<file path="src/rtl/voice_allocator_pkg.sv">
// Shared types and default widths for the voice allocator.
package voice_allocator_pkg;

   localparam int DEF_NV     = 4;
   localparam int DEF_NOTE_W = 7;
   localparam int DEF_AGE_W  = 8;

   // Allocator control states.
   typedef enum logic [2:0] {
      ST_IDLE   = 3'd0,
      ST_SEARCH = 3'd1,
      ST_KILL   = 3'd2,
      ST_WAIT   = 3'd3,
      ST_ISSUE  = 3'd4
   } state_e;

endpackage

</file>
<file path="src/rtl/voice_select.sv">
// Combinational voice selection: held-note match, lowest free voice and
// oldest voice (max age, ties to the lowest index).
module voice_select
   import voice_allocator_pkg::*;
#(
   parameter int NV     = DEF_NV,
   parameter int NOTE_W = DEF_NOTE_W,
   parameter int AGE_W  = DEF_AGE_W,
   parameter int IDX_W  = $clog2(NV)
) (
   input  logic [NV-1:0]             held,
   input  logic [NV-1:0]             busy,
   input  logic [NV-1:0][NOTE_W-1:0] notes,
   input  logic [NV-1:0][AGE_W-1:0]  ages,
   input  logic [NOTE_W-1:0]         key,
   output logic                      match_found,
   output logic [IDX_W-1:0]          match_idx,
   output logic                      free_found,
   output logic [IDX_W-1:0]          free_idx,
   output logic [IDX_W-1:0]          oldest_idx
);

   logic [AGE_W-1:0] best_age;

   // Priority encoders; the descending scans leave the lowest index as winner.
   always_comb begin
      match_found = 1'b0;
      match_idx   = '0;
      free_found  = 1'b0;
      free_idx    = '0;
      oldest_idx  = '0;
      best_age    = ages[0];
      for (int i = NV - 1; i >= 0; i--) begin
         if (held[i] && (notes[i] == key)) begin
            match_found = 1'b1;
            match_idx   = IDX_W'(i);
         end
         if (!held[i] && !busy[i]) begin
            free_found = 1'b1;
            free_idx   = IDX_W'(i);
         end
      end
      // Strict compare keeps the earlier (lower) index on equal ages.
      for (int i = 1; i < NV; i++) begin
         if (ages[i] > best_age) begin
            best_age   = ages[i];
            oldest_idx = IDX_W'(i);
         end
      end
   end

endmodule

</file>
<file path="src/rtl/voice_allocator.sv">
// Polyphonic voice allocator: maps key press/release commands onto NV
// envelope-generator voices, retriggering, using free voices or stealing
// the oldest one.
//
// Handshake: a command transfers on a rising clk edge where
// cmd_valid & cmd_ready are both 1; cmd_ready is high only while idle, and
// cmd_on/cmd_note are captured on that same edge.
module voice_allocator
   import voice_allocator_pkg::*;
#(
   parameter int NV     = DEF_NV,
   parameter int NOTE_W = DEF_NOTE_W,
   parameter int AGE_W  = DEF_AGE_W
) (
   input  logic                 clk,
   input  logic                 rst,
   input  logic                 cmd_valid,
   input  logic                 cmd_on,
   input  logic [NOTE_W-1:0]    cmd_note,
   output logic                 cmd_ready,
   input  logic [NV-1:0]        voice_busy,
   output logic [NV-1:0]        note_on,
   output logic [NV-1:0]        note_off,
   output logic [NV*NOTE_W-1:0] voice_note,
   output logic [NV-1:0]        voice_held,
   output logic                 stolen,
   output logic [2:0]           dbg_state
);

   localparam int IDX_W = $clog2(NV);

   state_e                     state_q, state_d;
   logic                       on_q, on_d;
   logic [NOTE_W-1:0]          key_q, key_d;
   logic [IDX_W-1:0]           voice_q, voice_d;
   logic                       steal_q, steal_d;
   logic [NV-1:0]              held_q, held_d;
   logic [NV-1:0][NOTE_W-1:0]  note_q, note_d;
   logic [NV-1:0][AGE_W-1:0]   age_q, age_d;

   logic                       match_found, free_found;
   logic [IDX_W-1:0]           match_idx, free_idx, oldest_idx;

   voice_select #(
      .NV     (NV),
      .NOTE_W (NOTE_W),
      .AGE_W  (AGE_W),
      .IDX_W  (IDX_W)
   ) u_select (
      .held        (held_q),
      .busy        (voice_busy),
      .notes       (note_q),
      .ages        (age_q),
      .key         (key_q),
      .match_found (match_found),
      .match_idx   (match_idx),
      .free_found  (free_found),
      .free_idx    (free_idx),
      .oldest_idx  (oldest_idx)
   );

   // Next-state logic; held/note change on entry to KILL/ISSUE so they are
   // already visible while the matching pulse is out.
   always_comb begin
      state_d = state_q;
      on_d    = on_q;
      key_d   = key_q;
      voice_d = voice_q;
      steal_d = steal_q;
      held_d  = held_q;
      note_d  = note_q;
      age_d   = age_q;
      case (state_q)
         ST_IDLE: begin
            if (cmd_valid) begin
               on_d    = cmd_on;
               key_d   = cmd_note;
               state_d = ST_SEARCH;
            end
         end
         ST_SEARCH: begin
            if (!on_q) begin
               if (match_found) begin
                  voice_d           = match_idx;
                  held_d[match_idx] = 1'b0;
                  state_d           = ST_KILL;
               end else begin
                  state_d = ST_IDLE;
               end
            end else if (match_found) begin
               voice_d           = match_idx;
               steal_d           = 1'b0;
               held_d[match_idx] = 1'b0;
               state_d           = ST_KILL;
            end else if (free_found) begin
               voice_d          = free_idx;
               steal_d          = 1'b0;
               held_d[free_idx] = 1'b1;
               note_d[free_idx] = key_q;
               state_d          = ST_ISSUE;
            end else begin
               voice_d            = oldest_idx;
               steal_d            = 1'b1;
               held_d[oldest_idx] = 1'b0;
               state_d            = ST_KILL;
            end
         end
         ST_KILL: begin
            // A release ends after its note_off; a press waits for the voice.
            state_d = on_q ? ST_WAIT : ST_IDLE;
         end
         ST_WAIT: begin
            if (!voice_busy[voice_q]) begin
               held_d[voice_q] = 1'b1;
               note_d[voice_q] = key_q;
               state_d         = ST_ISSUE;
            end
         end
         ST_ISSUE: begin
            for (int i = 0; i < NV; i++) begin
               if (IDX_W'(i) == voice_q) begin
                  age_d[i] = '0;
               end else if (held_q[i] && (age_q[i] != {AGE_W{1'b1}})) begin
                  age_d[i] = age_q[i] + AGE_W'(1);
               end
            end
            state_d = ST_IDLE;
         end
         default: state_d = ST_IDLE;
      endcase
   end

   // State and voice bookkeeping registers with synchronous reset.
   always_ff @(posedge clk) begin
      if (rst) begin
         state_q <= ST_IDLE;
         on_q    <= 1'b0;
         key_q   <= '0;
         voice_q <= '0;
         steal_q <= 1'b0;
         held_q  <= '0;
         note_q  <= '0;
         age_q   <= '0;
      end else begin
         state_q <= state_d;
         on_q    <= on_d;
         key_q   <= key_d;
         voice_q <= voice_d;
         steal_q <= steal_d;
         held_q  <= held_d;
         note_q  <= note_d;
         age_q   <= age_d;
      end
   end

   // Pulses decode purely from state, so a reset can never leave one pending.
   assign cmd_ready  = (state_q == ST_IDLE);
   assign note_on    = (state_q == ST_ISSUE) ? (NV'(1) << voice_q) : '0;
   assign note_off   = (state_q == ST_KILL)  ? (NV'(1) << voice_q) : '0;
   assign stolen     = (state_q == ST_ISSUE) && steal_q;
   assign voice_held = held_q;
   assign voice_note = note_q;
   assign dbg_state  = state_q;

endmodule

</file>
<file path="config.mk">
export PLATFORM = ihp-sg13g2
export DESIGN_NAME = voice_allocator
export DESIGN_NICKNAME = d
export VERILOG_FILES = /design/src/rtl/voice_allocator_pkg.sv /design/src/rtl/voice_select.sv /design/src/rtl/voice_allocator.sv
export SDC_FILE = /design/constraint.sdc
export NUM_CORES = 1
export LEC_CHECK = 0
export BUFFER_PORTS_ARGS = -buffer_cell sg13g2_buf_2
export CORE_MARGIN = 20
export CORE_UTILIZATION = 55
export CTS_BUF_LIST = sg13g2_buf_4 sg13g2_buf_8
export CTS_CLUSTER_SIZE = 4
export DETAILED_ROUTE_END_ITERATION = 16
export MAX_ROUTING_LAYER = Metal4
export PLACE_DENSITY = 0.86
export SYNTH_ARGS = -nofsm -noshare
export SYNTH_HDL_FRONTEND = slang
export SYNTH_SLANG_ARGS = --single-unit
</file>
<file path="constraint.sdc">
create_clock -name clk -period 3.4 [get_ports clk]
set_input_delay 0.34 -clock clk [delete_from_list [all_inputs] [get_ports clk]]
set_output_delay 0.34 -clock clk [all_outputs]
set_load 0.01 [all_outputs]
</file>
<file path="ihp-sg13g2_excerpts/config.mk">
# Excerpt of ihp-sg13g2/config.mk
# A value set with ?= is a default, which the design's own settings replace.
export DONT_USE_CELLS += \
sg13g2_lgcp_1 \
sg13g2_sighold \
sg13g2_slgcp_1 \
sg13g2_dfrbp_2
export IO_PLACER_V ?= Metal2
export IO_PLACER_H ?= Metal3
export MIN_ROUTING_LAYER    ?= Metal2
export MAX_ROUTING_LAYER    ?= Metal5
</file>
<file path="ihp-sg13g2_excerpts/tech.lef">
# Excerpt of ihp-sg13g2/lef/sg13g2_tech.lef
LAYER Metal1
  TYPE ROUTING ;
  DIRECTION HORIZONTAL ;
  PITCH 0.42 ;
  WIDTH 0.16 ;
END Metal1
LAYER Metal2
  TYPE ROUTING ;
  DIRECTION VERTICAL ;
  PITCH 0.48 ;
  WIDTH 0.20 ;
END Metal2
LAYER Metal3
  TYPE ROUTING ;
  DIRECTION HORIZONTAL ;
  PITCH 0.42 ;
  WIDTH 0.20 ;
END Metal3
LAYER Metal4
  TYPE ROUTING ;
  DIRECTION VERTICAL ;
  PITCH 0.48 ;
  WIDTH 0.20 ;
END Metal4
LAYER Metal5
  TYPE ROUTING ;
  DIRECTION HORIZONTAL ;
  PITCH 0.42 ;
  WIDTH 0.20 ;
END Metal5
# Excerpt of ihp-sg13g2/lef/sg13g2_stdcell.lef
SITE CoreSite
  CLASS CORE ;
  SIZE 0.48 BY 3.78 ;
END CoreSite
</file>
<file path="ihp-sg13g2_excerpts/setRC.tcl">
# Excerpt of ihp-sg13g2/setRC.tcl
# Resistance in kohm and capacitance in pF, per um of wire. Final timing uses extracted values instead.
set_layer_rc -layer Metal2 -resistance 2.53519E-03 -capacitance 1.69121E-04
set_layer_rc -layer Metal3 -resistance 1.54329E-03 -capacitance 1.82832E-04
set_layer_rc -layer Metal4 -resistance 6.31424E-04 -capacitance 1.66454E-04
set_layer_rc -layer Metal5 -resistance 6.84051E-04 -capacitance 8.57431E-05
set_wire_rc -signal -resistance 2.07259E-03 -capacitance 1.73072E-04
set_wire_rc -clock -resistance 2.48603E-03 -capacitance 1.44812E-04
</file>
<file path="ihp-sg13g2_excerpts/cells.lib">
/* Excerpt of the cell library that the flow read, with its values unchanged. Cells: for some kinds
   of gate, the type with the most total area after synthesis of the first run. It also covers part
   of the worst setup path after synthesis of the first run. Delay tables are given for some arcs of
   that path, cut to the rows and columns near its slews and loads. Where several tables fit an
   arc's edges, the slowest sets its delay; tables that set no delay on this path are left out.
   Everything else is left out. */
/* ihp-sg13g2/lib/sg13g2_stdcell_typ_1p20V_25C.lib */
library (sg13g2_stdcell_typ_1p20V_25C) {
  delay_model : table_lookup;
  capacitive_load_unit (1,pf);
  leakage_power_unit : "1pW";
  time_unit : "1ns";
  voltage_unit : "1V";
  input_threshold_pct_fall : 50;
  input_threshold_pct_rise : 50;
  nom_temperature : 25;
  nom_voltage : 1.2;
  output_threshold_pct_fall : 50;
  output_threshold_pct_rise : 50;
  slew_lower_threshold_pct_fall : 20;
  slew_lower_threshold_pct_rise : 20;
  slew_upper_threshold_pct_fall : 80;
  slew_upper_threshold_pct_rise : 80;
  operating_conditions (sg13g2_stdcell_typ_1p20V_25C) {
    process : 1;
    temperature : 25;
    voltage : 1.2;
  }
  lu_table_template (TIMING_DELAY_7x7ds1) {
    variable_1 : input_net_transition;
    variable_2 : total_output_net_capacitance;
  }
  cell (sg13g2_a21oi_1) {
    area : 9.072;
    cell_leakage_power : 114.477;
    pin (Y) {
      direction : "output";
      function : "!((A1*A2)+B1)";
      max_capacitance : 0.3;
    }
    pin (A1) {
      direction : "input";
      capacitance : 0.00301392;
    }
    pin (A2) {
      direction : "input";
      capacitance : 0.00304949;
    }
    pin (B1) {
      direction : "input";
      capacitance : 0.00287829;
    }
  }
  cell (sg13g2_a221oi_1) {
    area : 14.5152;
    pin (Y) {
      direction : "output";
      function : "!((A1*A2)+(B1*B2)+C1)";
      max_capacitance : 0.3;
      timing () {
        related_pin : "B1";
        timing_sense : negative_unate;
        timing_type : combinational;
        when : "(A1 * !A2 * B2 * !C1)";
        cell_rise (TIMING_DELAY_7x7ds1) {
          index_1 ("0.0186, 0.0966");
          index_2 ("0.001, 0.0234");
          values ( \
            "0.0954356, 0.296232", \
            "0.122105, 0.32595" \
          );
        }
      }
    }
    pin (A1) {
      direction : "input";
      capacitance : 0.00296655;
    }
    pin (A2) {
      direction : "input";
      capacitance : 0.00300247;
    }
    pin (B1) {
      direction : "input";
      capacitance : 0.00292453;
    }
    pin (B2) {
      direction : "input";
      capacitance : 0.00302059;
    }
    pin (C1) {
      direction : "input";
      capacitance : 0.0028559;
    }
  }
  cell (sg13g2_and4_1) {
    area : 14.5152;
    pin (X) {
      direction : "output";
      function : "(A*B*C*D)";
      max_capacitance : 0.3;
      timing () {
        related_pin : "A";
        timing_sense : positive_unate;
        timing_type : combinational;
        cell_rise (TIMING_DELAY_7x7ds1) {
          index_1 ("0.0966, 0.174");
          index_2 ("0.001, 0.0234");
          values ( \
            "0.14386, 0.227413", \
            "0.168425, 0.252895" \
          );
        }
      }
    }
    pin (A) {
      direction : "input";
      capacitance : 0.00236977;
    }
    pin (B) {
      direction : "input";
      capacitance : 0.00249579;
    }
    pin (C) {
      direction : "input";
      capacitance : 0.00249119;
    }
    pin (D) {
      direction : "input";
      capacitance : 0.00249915;
    }
  }
  cell (sg13g2_buf_8) {
    area : 23.5872;
    pin (X) {
      direction : "output";
      function : "A";
      max_capacitance : 2.4;
      timing () {
        related_pin : "A";
        timing_sense : positive_unate;
        timing_type : combinational;
        cell_fall (TIMING_DELAY_7x7ds1) {
          index_1 ("0.0186, 0.0966, 0.174");
          index_2 ("0.001, 0.1872, 0.312");
          values ( \
            "0.0630408, 0.128584, 0.164302", \
            "0.100198, 0.166951, 0.202729", \
            "0.124937, 0.193854, 0.229647" \
          );
        }
      }
    }
    pin (A) {
      direction : "input";
      capacitance : 0.00856578;
    }
  }
  cell (sg13g2_dfrbpq_1) {
    area : 48.9888;
    cell_leakage_power : 510.516;
    pin (Q) {
      direction : "output";
      function : "IQ";
      max_capacitance : 0.3;
      timing () {
        related_pin : "CLK";
        timing_sense : non_unate;
        timing_type : rising_edge;
        cell_rise (TIMING_DELAY_7x7ds1) {
          index_1 ("0.0186, 0.0966, 0.174");
          index_2 ("0.001, 0.0234, 0.039");
          values ( \
            "0.156312, 0.221556, 0.264872", \
            "0.193883, 0.259702, 0.303134", \
            "0.219552, 0.28525, 0.328671" \
          );
        }
      }
    }
    pin (CLK) {
      direction : "input";
      capacitance : 0.00276968;
    }
    pin (D) {
      direction : "input";
      capacitance : 0.00141962;
    }
    pin (RESET_B) {
      direction : "input";
      capacitance : 0.00508666;
    }
    ff (IQ,IQN) {
      clear : "RESET_B'";
      clocked_on : "CLK";
      next_state : "D";
    }
  }
  cell (sg13g2_nand2_1) {
    area : 7.2576;
    cell_leakage_power : 81.2456;
    pin (Y) {
      direction : "output";
      function : "!(A*B)";
      max_capacitance : 0.3;
    }
    pin (A) {
      direction : "input";
      capacitance : 0.00288593;
    }
    pin (B) {
      direction : "input";
      capacitance : 0.00297812;
    }
  }
  cell (sg13g2_nor2b_2) {
    area : 12.7008;
    pin (Y) {
      direction : "output";
      function : "!(A+!B_N)";
      max_capacitance : 0.6;
      timing () {
        related_pin : "B_N";
        timing_sense : positive_unate;
        timing_type : combinational;
        cell_rise (TIMING_DELAY_7x7ds1) {
          index_1 ("0.0186, 0.0966");
          index_2 ("0.001, 0.0468");
          values ( \
            "0.0785573, 0.213982", \
            "0.116584, 0.252127" \
          );
        }
      }
    }
    pin (A) {
      direction : "input";
      capacitance : 0.00567165;
    }
    pin (B_N) {
      direction : "input";
      capacitance : 0.00268047;
    }
  }
  cell (sg13g2_or4_1) {
    area : 14.5152;
    pin (X) {
      direction : "output";
      function : "(A+B+C+D)";
      max_capacitance : 0.3;
      timing () {
        related_pin : "B";
        timing_sense : positive_unate;
        timing_type : combinational;
        cell_fall (TIMING_DELAY_7x7ds1) {
          index_1 ("0.0186, 0.0966");
          index_2 ("0.001, 0.0234, 0.039");
          values ( \
            "0.181325, 0.268258, 0.309495", \
            "0.207851, 0.294941, 0.336359" \
          );
        }
      }
    }
    pin (A) {
      direction : "input";
      capacitance : 0.00258785;
    }
    pin (B) {
      direction : "input";
      capacitance : 0.00249715;
    }
    pin (C) {
      direction : "input";
      capacitance : 0.00246439;
    }
    pin (D) {
      direction : "input";
      capacitance : 0.00238229;
    }
  }
  cell (sg13g2_xnor2_1) {
    area : 14.5152;
    cell_leakage_power : 194.767;
    pin (Y) {
      direction : "output";
      function : "!(A^B)";
      max_capacitance : 0.3;
    }
    pin (A) {
      direction : "input";
      capacitance : 0.00562179;
    }
    pin (B) {
      direction : "input";
      capacitance : 0.00508831;
    }
  }
}
</file>
## The excerpt's cells in the synthesized netlist of the first run

Cells by type:

| library cell | count | area of all instances (sq um) |
|---|---|---|
| dfrbpq_1 | 78 | 3821.1 |
| a21oi_1 | 80 | 725.8 |
| xnor2_1 | 45 | 653.2 |
| nand2_1 | 87 | 631.4 |
| a221oi_1 | 19 | 275.8 |
| buf_8 | 4 | 94.3 |
| and4_1 | 6 | 87.1 |
| or4_1 | 1 | 14.5 |
| nor2b_2 | 1 | 12.7 |
| other types (28) | 437 | 4047.5 |
| total | 758 | 10363.4 |

## Worst setup path after synthesis of the first run, arc by arc

No wires, ideal clock.

| start of the path | value |
|---|---|
| path type | reg-to-reg |
| launch clock arrival | 0.0000 ns |

Arc by arc:

| library cell | timing arc | edges | input slew (ns) | output load (pF) | cell delay (ns) |
|---|---|---|---|---|---|
| dfrbpq_1 | CLK -> Q | rise -> rise | 0.0000 | 0.0087 | 0.1698 |
| buf_8 | A -> X | rise -> rise | 0.0467 | 0.0247 | 0.0788 |
| nor2b_2 | B_N -> Y | rise -> rise | 0.0270 | 0.0091 | 0.1067 |
| a221oi_1 | B2 -> Y | rise -> fall | 0.0578 | 0.0059 | 0.0866 |
| a221oi_1 | B2 -> Y | fall -> rise | 0.0886 | 0.0128 | 0.2393 |
| nor2_2 | B -> Y | rise -> fall | 0.2284 | 0.0204 | 0.1161 |
| o21ai_1 | A2 -> Y | fall -> rise | 0.0814 | 0.0039 | 0.1030 |
| buf_4 | A -> X | rise -> rise | 0.0832 | 0.0402 | 0.1378 |
| mux2_1 | S -> X | rise -> fall | 0.0582 | 0.0053 | 0.1682 |
| or4_1 | B -> X | fall -> fall | 0.0422 | 0.0058 | 0.2081 |
| nor3_2 | A -> Y | fall -> rise | 0.0511 | 0.0058 | 0.1017 |
| a21oi_2 | B1 -> Y | rise -> fall | 0.0848 | 0.0134 | 0.0573 |
| buf_8 | A -> X | fall -> fall | 0.0696 | 0.0400 | 0.1012 |
| a21o_1 | B1 -> X | fall -> fall | 0.0320 | 0.0029 | 0.1013 |
| a221oi_1 | B1 -> Y | fall -> rise | 0.0275 | 0.0057 | 0.1403 |
| and4_1 | A -> X | rise -> rise | 0.1404 | 0.0087 | 0.1867 |
| buf_8 | A -> X | rise -> rise | 0.0624 | 0.0185 | 0.0840 |
| a221oi_1 | B2 -> Y | rise -> fall | 0.0248 | 0.0025 | 0.0586 |
| or3_1 | B -> X | fall -> fall | 0.0716 | 0.0014 | 0.1487 |

| end of the path | value |
|---|---|
| arrival time | 2.3941 ns |
| required time | 3.2787 ns |
| slack | 0.8846 ns |

==> results.ini, run 1 <==
[outcome]
outcome=finished with violations
violations=fanout limit

[routing]
antenna_left=0
routed_wl_mm=21.1
drt_iter0_drc=259
vias_per_cell=6.17
wl_per_cell_um=23.6
wl_metal2_mm=10.6
dr_wl_metal3_mm=8.99
dr_wl_metal4_mm=1.44
dr_total_vias=5510
firstDrtPassIters=4
drc=0

[critical_path]
start_kind=flop
cp.required_ns=3.62
rr_worst_depth=17
cp.arrival_ns=3.29
crit_path_max_fanout=8
crit_type=reg2reg
end_kind=flop

[sta]
hold_viol_final=0
finalCriticalPeriod_ns=3.07
setup_viol=0
skew_ns=0.0107
drv_slew=0
hold_ws_ns=0.175
finalSetupTns_ns=0
drv_fanout=1
finalWorstSetupSlack_ns=0.327
rsz0062_at_grt=no
slew_headroom=0.820
worstMarginPinSlew_ns=0.452
fmax_ghz=0.325
fin_crit_sh=0.904

[floorplanning]
taps=0
rows=35
ios=60
dieArea_um2=31400
initial_core_util=0.573
core_area_um2=18100
die_w_um=177
dieHeight_um=177

[clock_network]
clk_pin_slew_ns=0.04
cts_buffer_depth=2
cts_root_buf=buf_4
cts_tree=built
cts_buffers=17
cts.sinks=78
cts_htree_levels=4
clock_latency_ns=0.34
cts_hold_buf=0
cts-resized-gates=0

[global_routing]
track_usage=0.126
grt_pass1_vias=5291
overflow=0
grt_max_degree=17
grt_pass1_wl_mm=33.4
antenna_found_initial=0

[placed_design]
dp_slack_ns=0.296
gp_congestion=0.683
placed_area_um2=11200
dp_hpwl_mm=16.6
port_buffers=59
dp_cells=871

[worst_hold_path]
hp-class=in2reg
hold_depth=3

[job]
drv_cap=0

[yosys]
synthFlopType=dfrbpq_1
synth_top_area_cell=dfrbpq_1
synthesis.area_um2=10400
syn_inst=758
synth.top_cell.area_share=0.369
synth_cell_type_count=37
synth_seq_area_share=0.369
syn_area_per_cell_um2=13.7
ys_warn_count=1
synthTopCellsByArea=dfrbpq_1 37%, a21oi_1 7.0%, xnor2_1 6.3%
ys_ff_latch=78

[cells_and_area]
utilization=0.640
synthToLayoutAreaGrowth_pct=11.7
n_antenna_cell=0
fin_area_um2=11600
fin_nets=908
layout_common_cells=87 x nand2_1, 86 x nor2_1, 80 x a21oi_1, 78 x dfrbpq_1, 78 x tiehi
final_layout_size_suffix_gt1_frac=0.0941
mostFrequentLayoutCell=nand2_1
fin_cells=893

[pwr]
ir_worst_vdd_mv=2.75
p_per_area_nw_per_um2=183
leakagePower_nw=448
finalPower_mw=2.12

==> area by class of cell <==
type / instances / area [um2]
Multi-Input combinational cell: 582 / 5760
Timing Repair Buffer: 102 / 849
Clock buffer: 17 / 392
Tie cell: 78 / 566
Fill cell: 991 / 6520
Sequential cell: 78 / 3820
Inverter: 34 / 185
Clock inverter: 2 / 10.9
==> kinds of logic after synthesis <==
| family | synth area share |
|---|---|
| muxes | 0.0336 |
| and+or+nand+nor | 0.278 |
| buffers and inverters | 0.0751 |
| DFF | 0.369 |
| other | 0.000700 |
| AOI/OAI and AO/OA | 0.168 |
| xor gates and xnor gates | 0.0756 |
==> timing repair <==
action                     4_1_cts  5_1_grt
hold endpoints to repair         0        0
setup buffers                    0        3
setup endpoints to repair        0        4
==> critical path, stage by stage, from the launching register on <==
cell	delay [ns]
dfrbpq_1	0.24
inv_1	0.11
a221oi_1	0.21
a22oi_1	0.09
o21ai_1	0.37
o21ai_1	0.12
buf_2	0.13
buf_1	0.08
mux2_1	0.14
or4_1	0.22
nor3_2	0.12
a21oi_2	0.11
buf_1	0.17
mux2_1	0.16
o21ai_1	0.06
o21ai_1	0.26
a221oi_1	0.18
or3_1	0.18
==> power breakdown <==
group	internal (mW)	total [mW]	switching, mW
Sequential	1.27	1.30	0.0261
Clock	0.356	0.605	0.248
Combinational	0.0797	0.216	0.136
==> final timing paths <==
| kind | end | from | slack [ns] |
|---|---|---|---|
| worst max-delay path | voice_q[1] | age_q[12] | 0.33 |
| worst min-delay path | key_q[6] | cmd_note[6] | 0.17 |
| worst max register to register | voice_q[1] | age_q[12] | 0.33 |
| worst min register to register | voice_note[2] | key_q[2] | 0.32 |
==> cell usage after synthesis, types with 4 or more instances <==
master     n
and2_1    19
nand3b_1   7
a22oi_1   12
nor3_1    11
a21oi_1   80
nand3_1   18
nor2_1    86
buf_8      4
nor2b_1   15
a221oi_1  19
xnor2_1   45
nand2_1   87
and3_1     4
and4_1     6
nand4_1   14
dfrbpq_1  78
or2_1     18
mux2_1    15
a21o_1     6
nand2b_1  40
buf_2      6
o21ai_1   56
inv_1     34
xor2_1     9
buf_1     49
==> layer usage <==
layer / up-vias / GRT usage / part of all wire
Metal5: - / - / 0
Metal4: 0 / 0.00276 / 0.068
Metal3: 231 / 0.139 / 0.43
Metal2: 2472 / 0.234 / 0.50
Metal1: 2807 / - / -
==> sequential cells by signal (all words and copies together) (netlist names) <==
| signal | flops |
|---|---|
| age_q | 32 |
| voice_note | 28 |
| key_q | 7 |
| voice_held | 4 |
| dbg_state | 3 |
| voice_q | 2 |
| on_q | 1 |
| steal_q | 1 |
Note: power is estimated with default switching activity, not from simulation.
==> inputs of run 2 (changes only) <==
--- a/config.mk
+++ b/config.mk
@@ -11,7 +11,6 @@
 export CTS_BUF_LIST = sg13g2_buf_4 sg13g2_buf_8
 export CTS_CLUSTER_SIZE = 4
 export DETAILED_ROUTE_END_ITERATION = 16
-export MAX_ROUTING_LAYER = Metal4
 export PLACE_DENSITY = 0.86
 export SYNTH_ARGS = -nofsm -noshare
 export SYNTH_HDL_FRONTEND = slang
==> run 2 against run 1 <==
  * The run still ends with fanout limit unresolved
  * Flip-flop and latch count unchanged
  * Highest routed layer is now Metal5
  * Non-clock buffer count unchanged
  * Via count decreased by 0.13%
  * Cell count unchanged
  * Sequential power about the same
  * Global-route usage decreased by 3.6 points
  * Worst hold slack about the same
  * Largest power group unchanged
  * Critical path type unchanged
  * Setup slack got worse by 0.014 ns
==> results.ini, run 2 (same netlist as run 1, synthesis figures left out) <==
[outcome]
outcome=finished with violations
violations=fanout limit

[sta]
hold_viol_final=0
slew_headroom=0.813
drv_slew=0
skew_ns=0.00997
fmax_ghz=0.324
hold_ws_ns=0.175
fin_crit_sh=0.908
rsz0062_at_grt=no
finalSetupTns_ns=0
drv_fanout=1
setup_viol=0
worstMarginPinSlew_ns=0.470
finalCriticalPeriod_ns=3.09

[placed_design]
port_buffers=59
dp_hpwl_mm=16.6
placed_area_um2=11200
gp_congestion=0.548

[critical_path]
rr_startpoint=age_q[12]
cp.arrival_ns=3.31
crit_type=reg2reg
cp_slowest_cell=o21ai_1
cp_cell_sequence=inv_1, a221oi_1, a22oi_1, o21ai_1, o21ai_1, buf_2, buf_1, mux2_1, or4_1, nor3_2, a21oi_2, buf_1, mux2_1, o21ai_1, o21ai_1, a221oi_1, or3_1
crit_path_max_fanout=8
start_kind=flop
cp_slowest_stage_delay_ns=0.36
end_kind=flop
cp.required_ns=3.62
crit_top_cell=o21ai_1
worstSetupStartpoint=age_q[12]

[worst_hold_path]
min_from=cmd_note[6]
hp-class=in2reg

[routing]
antenna_left=0
routed_wl_mm=21.0
vias_per_cell=6.16
dr_wl_metal4_mm=1.36
wl_per_cell_um=23.6
dr_wl_metal3_mm=9.01
drc=0
firstDrtPassIters=4
dr_total_vias=5503
topRoutingLayerUsed=Metal5
wl_metal2_mm=10.7
drt_iter0_drc=295

[cells_and_area]
fin_area_um2=11600
mostFrequentLayoutCell=nand2_1
synthToLayoutAreaGrowth_pct=11.7
layout_common_cells=87 x nand2_1, 86 x nor2_1, 80 x a21oi_1, 78 x dfrbpq_1, 78 x tiehi
largest_reg_flops=32
fin_nets=908
final_layout_size_suffix_gt1_frac=0.0941
n_antenna_cell=0
regMostFlops=age_q

[pwr]
finalPower_mw=2.12
ir_worst_vdd_mv=2.74
p_per_area_nw_per_um2=183
leakagePower_nw=448

[clock_network]
cts-resized-gates=0
cts_hold_buf=0
clock_latency_ns=0.34
cts_buffer_depth=2
cts_setup_buffers=0
clk_pin_slew_ns=0.04
cts_buffers=17
cts.sinks=78
cts_root_buf=buf_4
cts_htree_levels=4
cts_tree=built

[floorplanning]
ios=60
die_w_um=177
initial_core_util=0.573
dieHeight_um=177
dieArea_um2=31400
core_area_um2=18100
taps=0
rows=35

[global_routing]
grt_pass1_vias=5261
track_usage=0.0909
grt_max_degree=17
overflow=0
antenna_found_initial=0
grt_pass1_wl_mm=33.3

[job]
drv_cap=0

run 2: final timing paths:
path	to	slack [ns]	depth (start not counted)
max	voice_q[1]	0.31	17
min	key_q[6]	0.17	3
max reg2reg	voice_q[1]	0.31	17
min reg2reg	steal_q	0.33	2
run 2: stage by stage:
step,worst slack [ns],utilization,std cells
after detailed placement,0.296,0.616,871
after floorplan,0.885,-,835
after global routing,0.0837,0.640,893
after global placement,0.433,0.616,871
after CTS,0.287,0.639,890
final,0.313,0.640,893
run 2: area by class of cell:
type	count	area (um2)
flip-flops and latches	78	3820
clock inverters	2	10.9
tie cells	78	566
clock buffers	17	392
multi-input cells	582	5760
inverters	34	185
fillers	991	6520
repair buffers	102	849
run 2: power by group:
| part | switching, mW | internal [mW] | total, mW |
|---|---|---|---|
| sequential | 0.0259 | 1.27 | 1.30 |
| clock | 0.249 | 0.356 | 0.606 |
| combinational | 0.136 | 0.0797 | 0.215 |
run 2: metal layers:
metal   vias to the layer above  GRT usage
Metal1                     2806          -
Metal2                     2489      0.233
Metal3                      206      0.139
Metal4                        2    0.00276
Metal5                        -          0
run 2: worst max-delay path, delay by kind of cell (launching register included):
kind,cells,cell delay (ns)
mux,2,0.29
simple gates,3,0.53
buf+inv,4,0.49
flops,1,0.25
compound gates,8,1.38
